File: config.mk
export PLATFORM = asap7
export DESIGN_NAME = channel_readout_sequencer
export DESIGN_NICKNAME = d
export VERILOG_FILES = /design/src/rtl/channel_readout_sequencer.sv
export SDC_FILE = /design/constraint.sdc
export NUM_CORES = 1
export LEC_CHECK = 0
export ABC_AREA = 0
export BUFFER_PORTS_ARGS = -buffer_cell BUFx2_ASAP7_75t_R
export CAP_MARGIN = 20
export CORE_MARGIN = 1.2
export CORE_UTILIZATION = 30
export CORNER = WC
export CTS_CLUSTER_SIZE = 24
export DETAILED_ROUTE_END_ITERATION = 12
export SLEW_MARGIN = 30
export SYNTH_ARGS = -nofsm -noshare
export SYNTH_HDL_FRONTEND = slang
export SYNTH_SLANG_ARGS = --single-unit
export TNS_END_PERCENT = 5
File: constraint.sdc
# times in ps, capacitances in fF
create_clock -name clk -period 849 [get_ports clk]
set_clock_uncertainty 15 [all_clocks]
set_input_delay 42.45 -clock clk [delete_from_list [all_inputs] [get_ports clk]]
set_output_delay 42.45 -clock clk [all_outputs]
set_load 3 [all_outputs]
File: src/rtl/channel_readout_sequencer.sv
// Event readout sequencer: on a trigger edge, waits for the enabled digitizer slices,
// emits a header word, then streams how_many samples per enabled channel in ascending order.
module channel_readout_sequencer #(
    parameter int N_CH     = 4,
    parameter int DATA_W   = 12,
    parameter int READ_LAT = 2,
    parameter int TIMEOUT  = 1023
) (
    input  logic                     clk,
    input  logic                     reset,
    input  logic                     trigger,
    input  logic [11:0]              how_many,
    input  logic [11:0]              offset,
    input  logic [N_CH-1:0]          ch_mask,
    input  logic [N_CH-1:0]          ch_data_ready,
    input  logic [N_CH*DATA_W-1:0]   ch_data_in,
    output logic [N_CH-1:0]          ch_read_request,
    output logic [11:0]              ch_how_many,
    output logic [11:0]              ch_offset,
    output logic [15:0]              out_data,
    output logic                     out_valid,
    input  logic                     out_ready,
    output logic                     out_last,
    output logic                     busy,
    output logic                     done,
    output logic [7:0]               missed_cnt
);

    typedef enum logic [2:0] {
        S_IDLE, S_WAIT_RDY, S_HEADER, S_REQ, S_WAIT_DATA, S_PRESENT, S_DONE
    } state_e;

    localparam int TO_W  = $clog2(TIMEOUT + 1);
    localparam int LAT_W = 3;

    state_e             state_q, state_d;
    logic               trig_q;
    logic [11:0]        how_many_q, how_many_d;
    logic [11:0]        offset_q, offset_d;
    logic [N_CH-1:0]    mask_q, mask_d;
    logic               err_q, err_d;
    logic [11:0]        evt_cnt_q, evt_cnt_d;
    logic [TO_W-1:0]    wait_cnt_q, wait_cnt_d;
    logic [LAT_W-1:0]   lat_cnt_q, lat_cnt_d;
    logic [3:0]         cur_ch_q, cur_ch_d;
    logic [11:0]        smp_cnt_q, smp_cnt_d;
    logic [11:0]        sample_q, sample_d;
    logic [7:0]         missed_q, missed_d;

    logic               trig_edge;
    logic               hdr_last;
    logic               more_smp;
    logic               smp_last;
    logic [4:0]         first_ch;
    logic [4:0]         next_ch;
    logic [DATA_W-1:0]  sample_sel;

    // Returns {found, index} of the lowest enabled channel at or above start.
    function automatic logic [4:0] find_ch(input logic [N_CH-1:0] mask, input int start);
        logic [4:0] r;
        r = '0;
        for (int k = N_CH - 1; k >= 0; k--) begin
            if (mask[k] && k >= start) r = {1'b1, 4'(k)};
        end
        return r;
    endfunction

    assign trig_edge = trigger & ~trig_q;
    assign hdr_last  = err_q | (mask_q == '0) | (how_many_q == '0);
    assign first_ch  = find_ch(mask_q, 0);
    assign next_ch   = find_ch(mask_q, int'(cur_ch_q) + 1);
    assign more_smp  = (smp_cnt_q + 12'd1) < how_many_q;
    assign smp_last  = ~more_smp & ~next_ch[4];

    always_comb begin
        sample_sel = '0;
        for (int k = 0; k < N_CH; k++) begin
            if (cur_ch_q == 4'(k)) sample_sel = ch_data_in[k*DATA_W +: DATA_W];
        end
    end

    // NOTE: every _d gets its hold value first so no path through this block infers a latch.
    always_comb begin
        state_d    = state_q;
        how_many_d = how_many_q;
        offset_d   = offset_q;
        mask_d     = mask_q;
        err_d      = err_q;
        evt_cnt_d  = evt_cnt_q;
        wait_cnt_d = wait_cnt_q;
        lat_cnt_d  = lat_cnt_q;
        cur_ch_d   = cur_ch_q;
        smp_cnt_d  = smp_cnt_q;
        sample_d   = sample_q;
        missed_d   = missed_q;

        if (trig_edge && state_q != S_IDLE && missed_q != 8'hFF) missed_d = missed_q + 8'd1;

        unique case (state_q)
            S_IDLE: begin
                if (trig_edge) begin
                    how_many_d = how_many;
                    offset_d   = offset;
                    mask_d     = ch_mask;
                    wait_cnt_d = '0;
                    state_d    = S_WAIT_RDY;
                end
            end
            S_WAIT_RDY: begin
                if ((ch_data_ready & mask_q) == mask_q) begin
                    state_d = S_HEADER;
                end else if (wait_cnt_q == TO_W'(TIMEOUT - 1)) begin
                    err_d   = 1'b1;
                    state_d = S_HEADER;
                end else begin
                    wait_cnt_d = wait_cnt_q + 1'b1;
                end
            end
            S_HEADER: begin
                if (out_ready) begin
                    evt_cnt_d = evt_cnt_q + 12'd1;
                    cur_ch_d  = first_ch[3:0];
                    smp_cnt_d = '0;
                    state_d   = hdr_last ? S_DONE : S_REQ;
                end
            end
            S_REQ: begin
                lat_cnt_d = '0;
                state_d   = S_WAIT_DATA;
            end
            S_WAIT_DATA: begin
                if (lat_cnt_q == LAT_W'(READ_LAT - 1)) begin
                    sample_d = 12'(sample_sel);
                    state_d  = S_PRESENT;
                end else begin
                    lat_cnt_d = lat_cnt_q + 1'b1;
                end
            end
            S_PRESENT: begin
                if (out_ready) begin
                    if (more_smp) begin
                        smp_cnt_d = smp_cnt_q + 12'd1;
                        state_d   = S_REQ;
                    end else if (next_ch[4]) begin
                        cur_ch_d  = next_ch[3:0];
                        smp_cnt_d = '0;
                        state_d   = S_REQ;
                    end else begin
                        state_d = S_DONE;
                    end
                end
            end
            S_DONE: begin
                err_d   = 1'b0;
                state_d = S_IDLE;
            end
            default: state_d = S_IDLE;
        endcase
    end

    // NOTE: sequential state uses non-blocking assignments so all registers update together.
    always_ff @(posedge clk) begin
        if (!reset) begin
            state_q    <= S_IDLE;
            trig_q     <= 1'b0;
            how_many_q <= '0;
            offset_q   <= '0;
            mask_q     <= '0;
            err_q      <= 1'b0;
            evt_cnt_q  <= '0;
            wait_cnt_q <= '0;
            lat_cnt_q  <= '0;
            cur_ch_q   <= '0;
            smp_cnt_q  <= '0;
            sample_q   <= '0;
            missed_q   <= '0;
        end else begin
            state_q    <= state_d;
            trig_q     <= trigger;
            how_many_q <= how_many_d;
            offset_q   <= offset_d;
            mask_q     <= mask_d;
            err_q      <= err_d;
            evt_cnt_q  <= evt_cnt_d;
            wait_cnt_q <= wait_cnt_d;
            lat_cnt_q  <= lat_cnt_d;
            cur_ch_q   <= cur_ch_d;
            smp_cnt_q  <= smp_cnt_d;
            sample_q   <= sample_d;
            missed_q   <= missed_d;
        end
    end

    always_comb begin
        ch_read_request = '0;
        out_data        = '0;
        out_valid       = 1'b0;
        out_last        = 1'b0;
        done            = 1'b0;
        busy            = (state_q != S_IDLE) && (state_q != S_DONE);
        unique case (state_q)
            S_HEADER: begin
                out_valid = 1'b1;
                out_data  = {(err_q ? 4'hE : 4'hA), evt_cnt_q};
                out_last  = hdr_last;
            end
            S_REQ: begin
                for (int k = 0; k < N_CH; k++) ch_read_request[k] = (cur_ch_q == 4'(k));
            end
            S_PRESENT: begin
                out_valid = 1'b1;
                out_data  = {cur_ch_q, sample_q};
                out_last  = smp_last;
            end
            S_DONE:  done = 1'b1;
            default: ;
        endcase
    end

    assign ch_how_many = how_many_q;
    assign ch_offset   = offset_q;
    assign missed_cnt  = missed_q;

endmodule

==> metrics.csv, run 1 <==
metric,value,unit
powerDensity,3590,nW/um2
post_cts_resized,0,
syn_nets,751,
die_w,18.8,um
cp.arrival,719,ps
synthToLayoutAreaGrowth,18.5,%
dr_wl_m4,141,um
drc,0,
ant_nets,0,
ys_seq_area_share,33.2,%
core,265,um2
drv_cap,0,
setup_violations,0,
synth_top_area_cell,DFFHQNx1,
synth.distinct_cells,42,
synth_top_area_share,33.2,%
grt_usage,6.18,%
diodes,0,
htree_levels,3,
p_leak,1260,nW
synthFlopType,DFFHQNx1,
path_class,reg2out,
io_pins,140,
root_buffer,BUFx4,
max_freq,1290,MHz
fin_util,36.1,%
cts_made_buffers,9,
swShare,36.1,%
status,completed,
internal-power,0.218,mW
start_kind,flip-flop,
drt-pass1-iter-count,4,
timing.rr.start,smp_cnt_q[1],
clk_pin_slew,47,ps
gp_congestion,0.534,
ys_ff_latch,92,
via_per_inst,6.72,
hold_class,in2reg,
irDropWorstVdd,0.00136,V
p_seq_share,40.1,%
dp_hpwl,1.40,mm
grt_pass1_wl,2.93,mm
clock_path_buffers,2,
rows,60,
clk_latency,99,ps
chipHeight,18.8,um
wl_m2,765,um
drive_above_1_share,49.1,%
required,792,ps
first_iter_violations,110,
period_needed,777,ps
crit_start,smp_cnt_q[1],
nNetsFinal,890,
grt_start_max_net_pins,67,
synthTopCellsByCount,"DFFHQNx1, BUFx2, INVx1",
hold_depth,3,
cts_tree,built,
switchingPower,0.124,mW
gr-total-overflow,0,
ys_top_cells_by_area,"DFFHQNx1, OA211x2, BUFx2",
syn_avg_cell_area,0.121,um2
hold_viol_final,0,
hold_buffers,63,
finalCritPeriodShare,91.5,%
endpoint_kind,output port,
netlist_area,80.8,um2
routed_wirelength,1.86,mm
hp-start,ch_data_in[42],
yosys.cell_count.top_type,DFFHQNx1,
setup_tns,0,ps
async_reset_ff_share,0,%
die_area,354,um2
worst_slew_margin_rel,36.6,%
wl_per_cell,2.00,um
grt_pass1_vias,6025,
route.m3.wl,835,um
portBuffers,139,
pwr-share-clk,18.5,%
rsz0062_at_grt,no,
slew_violations,0,
cts_setup_buffers,0,
combPwrFrac,41.4,%
worstMarginPinSlew,203,ps
synth_cells,667,
cp_max_fo,9,
vias,6252,
initial_core_util,30.5,%
r2r_cells,9,
cts.sinks,92,
yosysWarnings,1,
worst max-delay path: stages, from the launching register on:
cell and delay (ps):
DFFHQNx1 126, OR5x1 123, OR4x1 93, AO211x2 43
AO221x2 60, AND2x2 38, AOI22x1 38, AO32x1 56
BUFx2 42
layer usage:
layer	global-route usage, %	vias to the layer above	share of wire [%]
M2	13.9	3284	41
M5	2.94	0	6.5
M4	2.18	102	7.6
M3	11.4	313	45
M6	0	0	0
M7	0	-	0
M1	-	2553	-
final timing paths:
kind / end / slack, ps
worst min-delay path: sample_q[6] / 15
worst min register to register: err_q / 84
worst max-delay path: out_last / 72
worst max register to register: smp_cnt_q[5] / 140
power groups by stage:
| stage | logic, mW | clock network (mW) | registers [mW] |
|---|---|---|---|
| finish | 0.142 | 0.0636 | 0.138 |
| global route | 0.150 | 0.0674 | 0.139 |
| CTS | 0.143 | 0.0645 | 0.138 |
| detailed placement | 0.139 | 0 | 0.142 |
| global placement | 0.137 | 0 | 0.143 |
| floorplan | 0.127 | 0 | 0.138 |
cells in the final DEF, fill, tap and decap left out, types with 3 or more instances in the layout:
cell type	n
AO21x1	37
NAND2x1	64
AOI22x1	3
OA21x2	17
DFFHQNx1	92
OA211x2	49
OR2x2	20
AND4x1	17
BUFx10	3
AO32x1	9
OR4x1	9
INVx1	65
BUFx4	9
OR3x1	25
XOR2x2	6
AO222x2	6
AND2x2	45
AND3x1	39
OAI22x1	14
AND5x1	3
OAI21x1	11
NOR2x1	9
BUFx2	206
OR5x1	4
INVx5	3
AO211x2	3
XNOR2x2	10
AO221x1	4
through the flow:
step | power (mW) | hold WS (ps) | area, um2 | instances | worst slack [ps]
2_1_floorplan | 0.265 | 38.4 | 80.8 | 667 | 178
3_3_place_gp | 0.279 | 67.4 | 88.2 | 846 | 152
3_5_place_dp | 0.281 | 68.5 | 89.1 | 852 | 149
4_1_cts | 0.346 | 11.2 | 95.7 | 931 | 68.9
5_1_grt | 0.357 | 6.21 | 95.7 | 931 | 43.1
6_report | 0.344 | 14.9 | 95.7 | 931 | 72.3
state kept, by name, summed over array words and instances, names as in the netlist:
name         flops
sample_q        12
err_q            1
trig_q           1
ch_offset       12
state_q          3
ch_how_many     12
evt_cnt_q       12
cur_ch_q         2
wait_cnt_q      10
mask_q           4
missed_cnt       8
lat_cnt_q        3
smp_cnt_q       12
kinds of logic after synthesis:
group	count (synthesis)	synth area share (%)
compound gates	161	23.7
xor+xnor	18	3.61
buf+inv	153	12.0
flops	92	33.2
simple gates	243	27.5
area by class of cell:
cell class | instances | area, um2
Fill cell | 1275 | 169
Multi-Input combinational cell | 422 | 44.3
Sequential cell | 92 | 26.8
Timing Repair Buffer | 214 | 16.2
Tap cell | 120 | 3.50
Inverter | 67 | 2.96
Clock buffer | 11 | 1.33
Clock inverter | 5 | 0.700
No activity file was read; power rests on OpenSTA's default activity.
==> run 2: changes to the inputs <==
--- a/config.mk
+++ b/config.mk
@@ -5,14 +5,15 @@
 export SDC_FILE = /design/constraint.sdc
 export NUM_CORES = 1
 export LEC_CHECK = 0
-export ABC_AREA = 0
+export ABC_AREA = 1
 export BUFFER_PORTS_ARGS = -buffer_cell BUFx2_ASAP7_75t_R
-export CAP_MARGIN = 20
+export CAP_MARGIN = 40
 export CORE_MARGIN = 1.2
-export CORE_UTILIZATION = 30
+export CORE_UTILIZATION = 45
 export CORNER = WC
 export CTS_CLUSTER_SIZE = 24
 export DETAILED_ROUTE_END_ITERATION = 12
+export PLACE_DENSITY = 0.69
 export SLEW_MARGIN = 30
 export SYNTH_ARGS = -nofsm -noshare
 export SYNTH_HDL_FRONTEND = slang
==> run 2 against run 1 <==
- cell area up 8.1%
- final cell count up 11%
- worst setup slack worse by 42 ps
- non-clock buffer count up 25
- via count up 11%
- register-to-register slack better by 2 ps
- sequential power about the same
- clock-buffer cell count up 2
- hold slack worse by 8.2 ps
- utilization up 22 points
- flip-flop and latch count unchanged
- sequential share of layout area down 2.1 points
- highest routed layer unchanged
==> metrics.csv, run 2 <==
metric,value,unit,change
status,completed,,unchanged
synthTopCellsByCount,"INVx1, DFFHQNx1, NOR2x1, OA21x2, NAND2x1",,"was DFFHQNx1, BUFx2, INVx1"
die_area,257,um2,was 354 um2
critPathSlowestCell,DFFHQNx1,,unchanged
combPwrFrac,46.9,%,was 41.4%
switchingPower,0.153,mW,was 0.124 mW
die_w,16.0,um,was 18.8 um
netlist_area,83.8,um2,was 80.8 um2
cts_tree,built,,unchanged
yosys.area_share.xor_xnor,1.34,%,was 3.61%
portBuffers,139,,unchanged
r2r_slack,142,ps,was 140 ps
nNetsFinal,1015,,was 890
worstMarginPinSlew,183,ps,was 203 ps
hold_viol_final,0,,unchanged
gp_congestion,0.567,,was 0.534
rows,49,,was 60
ant_nets,0,,unchanged
pwr-share-clk,17.9,%,was 18.5%
dr_wl_m4,209,um,was 141 um
cts.sinks,92,,unchanged
vias,6919,,was 6252
grt_pass1_vias,6613,,was 6025
r2r_cells,15,,was 9
clk_latency,97,ps,was 99 ps
drc,0,,unchanged
maxUsedRoutingLayer,M5,,unchanged
fillers,948,,was 1275
drv_cap,0,,unchanged
required,792,ps,about the same
place_inst,925,,was 852
start_kind,flip-flop,,unchanged
setup_ws,29.8,ps,was 72.3 ps
reg2reg_to,smp_cnt_q[6],,was smp_cnt_q[5]
cts_made_buffers,9,,unchanged
timing.hold.ws,6.65,ps,was 14.9 ps
cp.depth,15,,was 8
p_leak,1320,nW,was 1260 nW
core,179,um2,was 265 um2
path_class,reg2out,,unchanged
hp-start,out_ready,,was ch_data_in[42]
path_buf_inv,4,,was 1
ys_seq_area_share,32.0,%,was 33.2%
synthFlopType,DFFHQNx1,,unchanged
yosys.cell_count.top_type,INVx1,,was DFFHQNx1
p_seq_share,35.2,%,was 40.1%
path_delay_family,simple AND/OR/NAND/NOR gates,,unchanged
slowest_delay,102,ps,was 126 ps
synth_fa_ha_area_share,0,%,unchanged
crit_path_end,out_last,,unchanged
synth_comb_area_leader,compound AO/OA/AOI/OAI gates,,was simple AND/OR/NAND/NOR gates
swShare,38.9,%,was 36.1%
synth_cells,720,,was 667
crit_top_cell,NAND2x1,,
initial_core_util,46.7,%,was 30.5%
cp_max_fo,11,,was 9
period_needed,819,ps,was 777 ps
clock_path_buffers,2,,unchanged
routed_wirelength,2.03,mm,was 1.86 mm
diodes,0,,unchanged
route.m3.wl,941,um,was 835 um
crit_start,smp_cnt_q[5],,was smp_cnt_q[1]
grt_pass1_wl,3.22,mm,was 2.93 mm
synth.distinct_cells,34,,was 42
final_common_cell,BUFx2,,unchanged
synth_top_area_share,32.0,%,was 33.2%
cp.arrival,762,ps,was 719 ps
rsz0062_at_grt,no,,unchanged
worst_slew_margin_rel,42.8,%,was 36.6%
io_pins,140,,unchanged
irDropWorstVdd,0.00137,V,was 0.00136 V
yosysWarnings,1,,unchanged
root_buffer,BUFx4,,unchanged
chipHeight,16.0,um,was 18.8 um
internal-power,0.239,mW,was 0.218 mW
synthSimpleGateAreaFrac,27.1,%,was 27.5%
synthToLayoutAreaGrowth,23.6,%,was 18.5%
synth_top_area_cell,DFFHQNx1,,unchanged
dp_hpwl,1.54,mm,was 1.40 mm
syn_nets,804,,was 751
drive_above_1_share,40.4,%,was 49.1%
wl_m2,808,um,was 765 um
ys_top_cells_by_area,"DFFHQNx1, OA21x2, NOR2x1",,"was DFFHQNx1, OA211x2, BUFx2"
async_reset_ff_share,0,%,unchanged
synth_compound_area_share,29.3,%,was 23.7%
drt-pass1-iter-count,4,,unchanged
setup_violations,0,,unchanged
endpoint_kind,output port,,unchanged
syn_avg_cell_area,0.116,um2,was 0.121 um2
timing.rr.start,smp_cnt_q[5],,was smp_cnt_q[1]
gr-total-overflow,0,,unchanged
wl_per_cell,1.96,um,was 2.00 um
slew_violations,0,,unchanged
pre_cts_slack,86.7,ps,was 149 ps
powerDensity,3800,nW/um2,was 3590 nW/um2
grt_usage,9.41,%,was 6.18%
grt_start_max_net_pins,45,,was 67
stdcell_count,1033,,was 931
final_cell_mix,"BUFx2, INVx1, DFFHQNx1, NOR2x1, OA21x2",,"was BUFx2, DFFHQNx1, INVx1, NAND2x1, OA211x2"
finalCritPeriodShare,96.5,%,was 91.5%
via_per_inst,6.70,,was 6.72
max_freq,1220,MHz,was 1290 MHz
first_iter_violations,96,,was 110
clk_pin_slew,43,ps,was 47 ps
fin_util,57.7,%,was 36.1%
ys_ff_latch,92,,unchanged
path_cells,NOR2x1 -> NAND2x1 -> NOR2x2 -> NAND2x2 -> OAI21x1 -> AOI21x1 -> INVx1 -> AOI21x1 -> NAND2x1 -> OAI21x1 -> BUFx5 -> NAND2x1 -> AND2x2 -> INVx1 -> BUFx2,,was OR5x1 -> OR4x1 -> AO211x2 -> AO221x2 -> AND2x2 -> AOI22x1 -> AO32x1 -> BUFx2
htree_levels,3,,unchanged
hold_class,in2reg,,unchanged
setup_tns,0,ps,unchanged
[run 2: cell count changes after synthesis, moves of 20 or more]
cell and delta:
INVx1 +62, BUFx2 -41, OA21x2 +51, AOI21x1 +29
OA211x2 -36, NOR2x1 +59, OR3x1 -20
[run 2: timing repair]
item / in CTS / in global routing
setup endpoints to repair: 1 / 1
hold endpoints to repair: 44 / 1
gates resized for setup: 0 / 3
pin swaps: 0 / 1
setup buffers: 1 / 12
hold buffers: 75 / 1
cloned: 0 / 0
[run 2: cells by family after synthesis]
group	Yosys count
AOI/OAI and AO/OA	217
xor gates and xnor gates	7
buffers and inverters	167
DFF	92
and+or+nand+nor	237
[run 2: final cells by class]
type / instances / area, um2 / share of cell area [%]
Sequential cell: 92 / 26.8 / 25.9
Timing Repair Buffer: 239 / 17.7 / 17.1
Clock buffer: 13 / 1.94 / 1.87
Clock inverter: 2 / 0.146 / 0.141
Tap cell: 98 / 2.86 / 2.76
Multi-Input combinational cell: 461 / 48.4 / 46.7
Inverter: 128 / 5.67 / 5.48
[run 2: layer usage]
layer	vias up	GRT usage, %
M7	-	0
M6	0	0
M5	0	2.61
M4	75	4.05
M3	395	18.3
M2	3664	20.8
M1	2785	-
[run 2: power groups by stage]
stage / Combinational (mW) / Clock (mW) / Sequential [mW]
final: 0.185 / 0.0704 / 0.138
after global routing: 0.193 / 0.0739 / 0.139
after CTS: 0.180 / 0.0710 / 0.139
after detailed placement: 0.173 / 0 / 0.143
after global placement: 0.171 / 0 / 0.143
after floorplan: 0.146 / 0 / 0.141
[run 2: worst min path at each step]
stage               endpoint  cells after the start
4_1_cts          sample_q[8]                      3
5_1_grt        evt_cnt_q[11]                      4
3_5_place_dp   missed_cnt[4]                      1
2_1_floorplan         trig_q                      1
6_report       evt_cnt_q[11]                      4
3_3_place_gp   missed_cnt[4]                      1
[run 2: worst register-to-register path, stage delays in order (launching register included)]
cell,delay (ps)
DFFHQNx1,102
NOR2x1,35
NAND2x1,41
NOR2x2,47
NAND2x2,50
OAI21x1,43
AOI21x1,36
INVx1,21
AOI21x1,32
NAND2x1,21
OAI21x1,51
AOI21x1,55
BUFx3,51
INVx3,36
NOR2x1,29
NOR2x1,18
[run 2: stage by stage]
| stage | instance area (um2) | power, mW |
|---|---|---|
| 3_3_place_gp | 94.4 | 0.314 |
| 6_report | 104 | 0.393 |
| 2_1_floorplan | 83.8 | 0.287 |
| 4_1_cts | 102 | 0.389 |
| 3_5_place_dp | 94.4 | 0.317 |
| 5_1_grt | 104 | 0.407 |
==> run 3: changes to the inputs <==
--- a/config.mk
+++ b/config.mk
@@ -8,6 +8,7 @@
 export ABC_AREA = 1
 export BUFFER_PORTS_ARGS = -buffer_cell BUFx2_ASAP7_75t_R
 export CAP_MARGIN = 40
+export CORE_ASPECT_RATIO = 2
 export CORE_MARGIN = 1.2
 export CORE_UTILIZATION = 45
 export CORNER = WC
==> run 3 against run 2 <==
- critical path depth decreased by 1
- global-route usage increased by 0.087 points
- final cell count increased by 3.8%
- sequential power about the same
- highest routed layer unchanged
- die area increased by 1.5%
==> metrics.csv, run 3 (same netlist as run 2, synthesis figures left out) <==
metric,value,unit,change
final_cell_mix,"BUFx2, INVx1, DFFHQNx1, NOR2x1, OA21x2",,unchanged
synthToLayoutAreaGrowth,24.7,%,was 23.6%
clk_pin_slew,43,ps,about the same
cts_tree,built,,unchanged
worstMarginPinSlew,187,ps,was 183 ps
grt_start_max_net_pins,39,,was 45
rsz0062_at_grt,no,,unchanged
pwr-share-clk,17.6,%,was 17.9%
hold_class,in2reg,,unchanged
fillers,984,,was 948
setup_tns,0,ps,unchanged
status,completed,,unchanged
routed_wirelength,2.05,mm,was 2.03 mm
period_needed,791,ps,was 819 ps
worst_slew_margin_rel,41.6,%,was 42.8%
hold_viol_final,0,,unchanged
cts.sinks,92,,unchanged
chipHeight,21.7,um,was 16.0 um
gp_congestion,0.553,,was 0.567
via_per_inst,6.30,,was 6.70
path_class,reg2out,,unchanged
grt_pass1_vias,6962,,was 6613
clk_latency,96,ps,was 97 ps
critPathSlowestCell,DFFHQNx1,,unchanged
path_cells,NOR2x1 -> NAND2x1 -> NOR2x2 -> NAND2x2 -> OAI21x1 -> NAND3x1 -> AOI21x1 -> AOI21x1 -> OAI21x1 -> BUFx4f -> NAND2x1 -> AND2x2 -> INVx1 -> BUFx2,,was NOR2x1 -> NAND2x1 -> NOR2x2 -> NAND2x2 -> OAI21x1 -> AOI21x1 -> INVx1 -> AOI21x1 -> NAND2x1 -> OAI21x1 -> BUFx5 -> NAND2x1 -> AND2x2 -> INVx1 -> BUFx2
drv_cap,0,,unchanged
setup_ws,58.2,ps,was 29.8 ps
nNetsFinal,1011,,was 1015
final_common_cell,BUFx2,,unchanged
switchingPower,0.153,mW,about the same
dp_hpwl,1.63,mm,was 1.54 mm
die_w,12.0,um,was 16.0 um
initial_core_util,46.4,%,was 46.7%
irDropWorstVdd,0.00146,V,was 0.00137 V
diodes,0,,unchanged
rows,70,,was 49
swShare,38.8,%,was 38.9%
drc,0,,unchanged
internal-power,0.240,mW,was 0.239 mW
root_buffer,BUFx4,,unchanged
fin_util,57.8,%,was 57.7%
finalCritPeriodShare,93.2,%,was 96.5%
p_leak,1320,nW,about the same
max_freq,1260,MHz,was 1220 MHz
ant_nets,0,,unchanged
combPwrFrac,47.3,%,was 46.9%
powerDensity,3780,nW/um2,was 3800 nW/um2
portBuffers,139,,unchanged
endpoint_kind,output port,,unchanged
wl_per_cell,1.91,um,was 1.96 um
start_kind,flip-flop,,unchanged
slew_violations,0,,unchanged
htree_levels,3,,unchanged
drive_above_1_share,40.1,%,was 40.4%
io_pins,140,,unchanged
setup_violations,0,,unchanged
cp.arrival,733,ps,was 762 ps
drt-pass1-iter-count,4,,unchanged
core,181,um2,was 179 um2
pre_cts_slack,104,ps,was 86.7 ps
grt_usage,9.50,%,was 9.41%
vias,6751,,was 6919
p_seq_share,35.2,%,about the same
required,792,ps,about the same
die_area,261,um2,was 257 um2
cp_max_fo,10,,was 11
slowest_delay,107,ps,was 102 ps
clock_path_buffers,2,,unchanged
gr-total-overflow,0,,unchanged
first_iter_violations,114,,was 96
cts_made_buffers,9,,unchanged
grt_pass1_wl,3.28,mm,was 3.22 mm
-- run 3: final timing paths --
kind,from,to,slack [ps],cells after the start
max,smp_cnt_q[5],out_last,58,14
min,ch_data_in[38],sample_q[2],11,3
max reg2reg,smp_cnt_q[5],smp_cnt_q[0],141,14
min reg2reg,missed_cnt[4],missed_cnt[4],62,1
-- run 3: cell type report --
type | count | area (um2) | area share, %
multi-input cells | 461 | 48.4 | 46.3
clock buffers | 15 | 2.01 | 1.93
flip-flops and latches | 92 | 26.8 | 25.7
clock inverters | 1 | 0.0729 | 0.0698
well taps | 140 | 4.08 | 3.91
repair buffers | 235 | 17.5 | 16.7
inverters | 128 | 5.66 | 5.41
-- run 3: worst max-delay path, delay by kind of cell, from the launching register on --
family	cells	cell delay, ps
flops	1	107
simple gates	7	277
compound gates	4	147
buf+inv	3	101
-- run 3: power groups by stage --
stage	clock, mW	combinational [mW]	sequential (mW)
global placement	0	0.172	0.143
detailed placement	0	0.175	0.144
global route	0.0726	0.195	0.140
finish	0.0693	0.187	0.139
CTS	0.0695	0.182	0.139
floorplan	0	0.146	0.141
-- run 3: per-layer routing --
layer / track usage, % / vias up / wire [um]
M7: 0 / - / 0
M3: 22.7 / 343 / 1160
M1: - / 2778 / -
M5: 3.31 / 0 / 86
M2: 16.2 / 3557 / 645
M4: 3.26 / 73 / 164
M6: 0 / 0 / 0
-- run 3: what timing repair did --
action / 4_1_cts / 5_1_grt
pin swaps: 0 / 1
endpoints found under the hold margin: 38 / 0
endpoints found under the setup margin: 1 / 1
gates resized for setup: 1 / 0
setup buffers: 3 / 4
hold buffers: 77 / 0
-- run 3: through the flow --
stage | hold WS, ps | cells | power [mW] | instance area [um2]
detailed placement | 63.1 | 970 | 0.318 | 95.9
global placement | 62.9 | 968 | 0.315 | 95.7
global route | 4.55 | 1072 | 0.408 | 104
CTS | 7.36 | 1066 | 0.390 | 104
floorplan | 38.4 | 720 | 0.287 | 83.8
finish | 10.6 | 1072 | 0.395 | 104
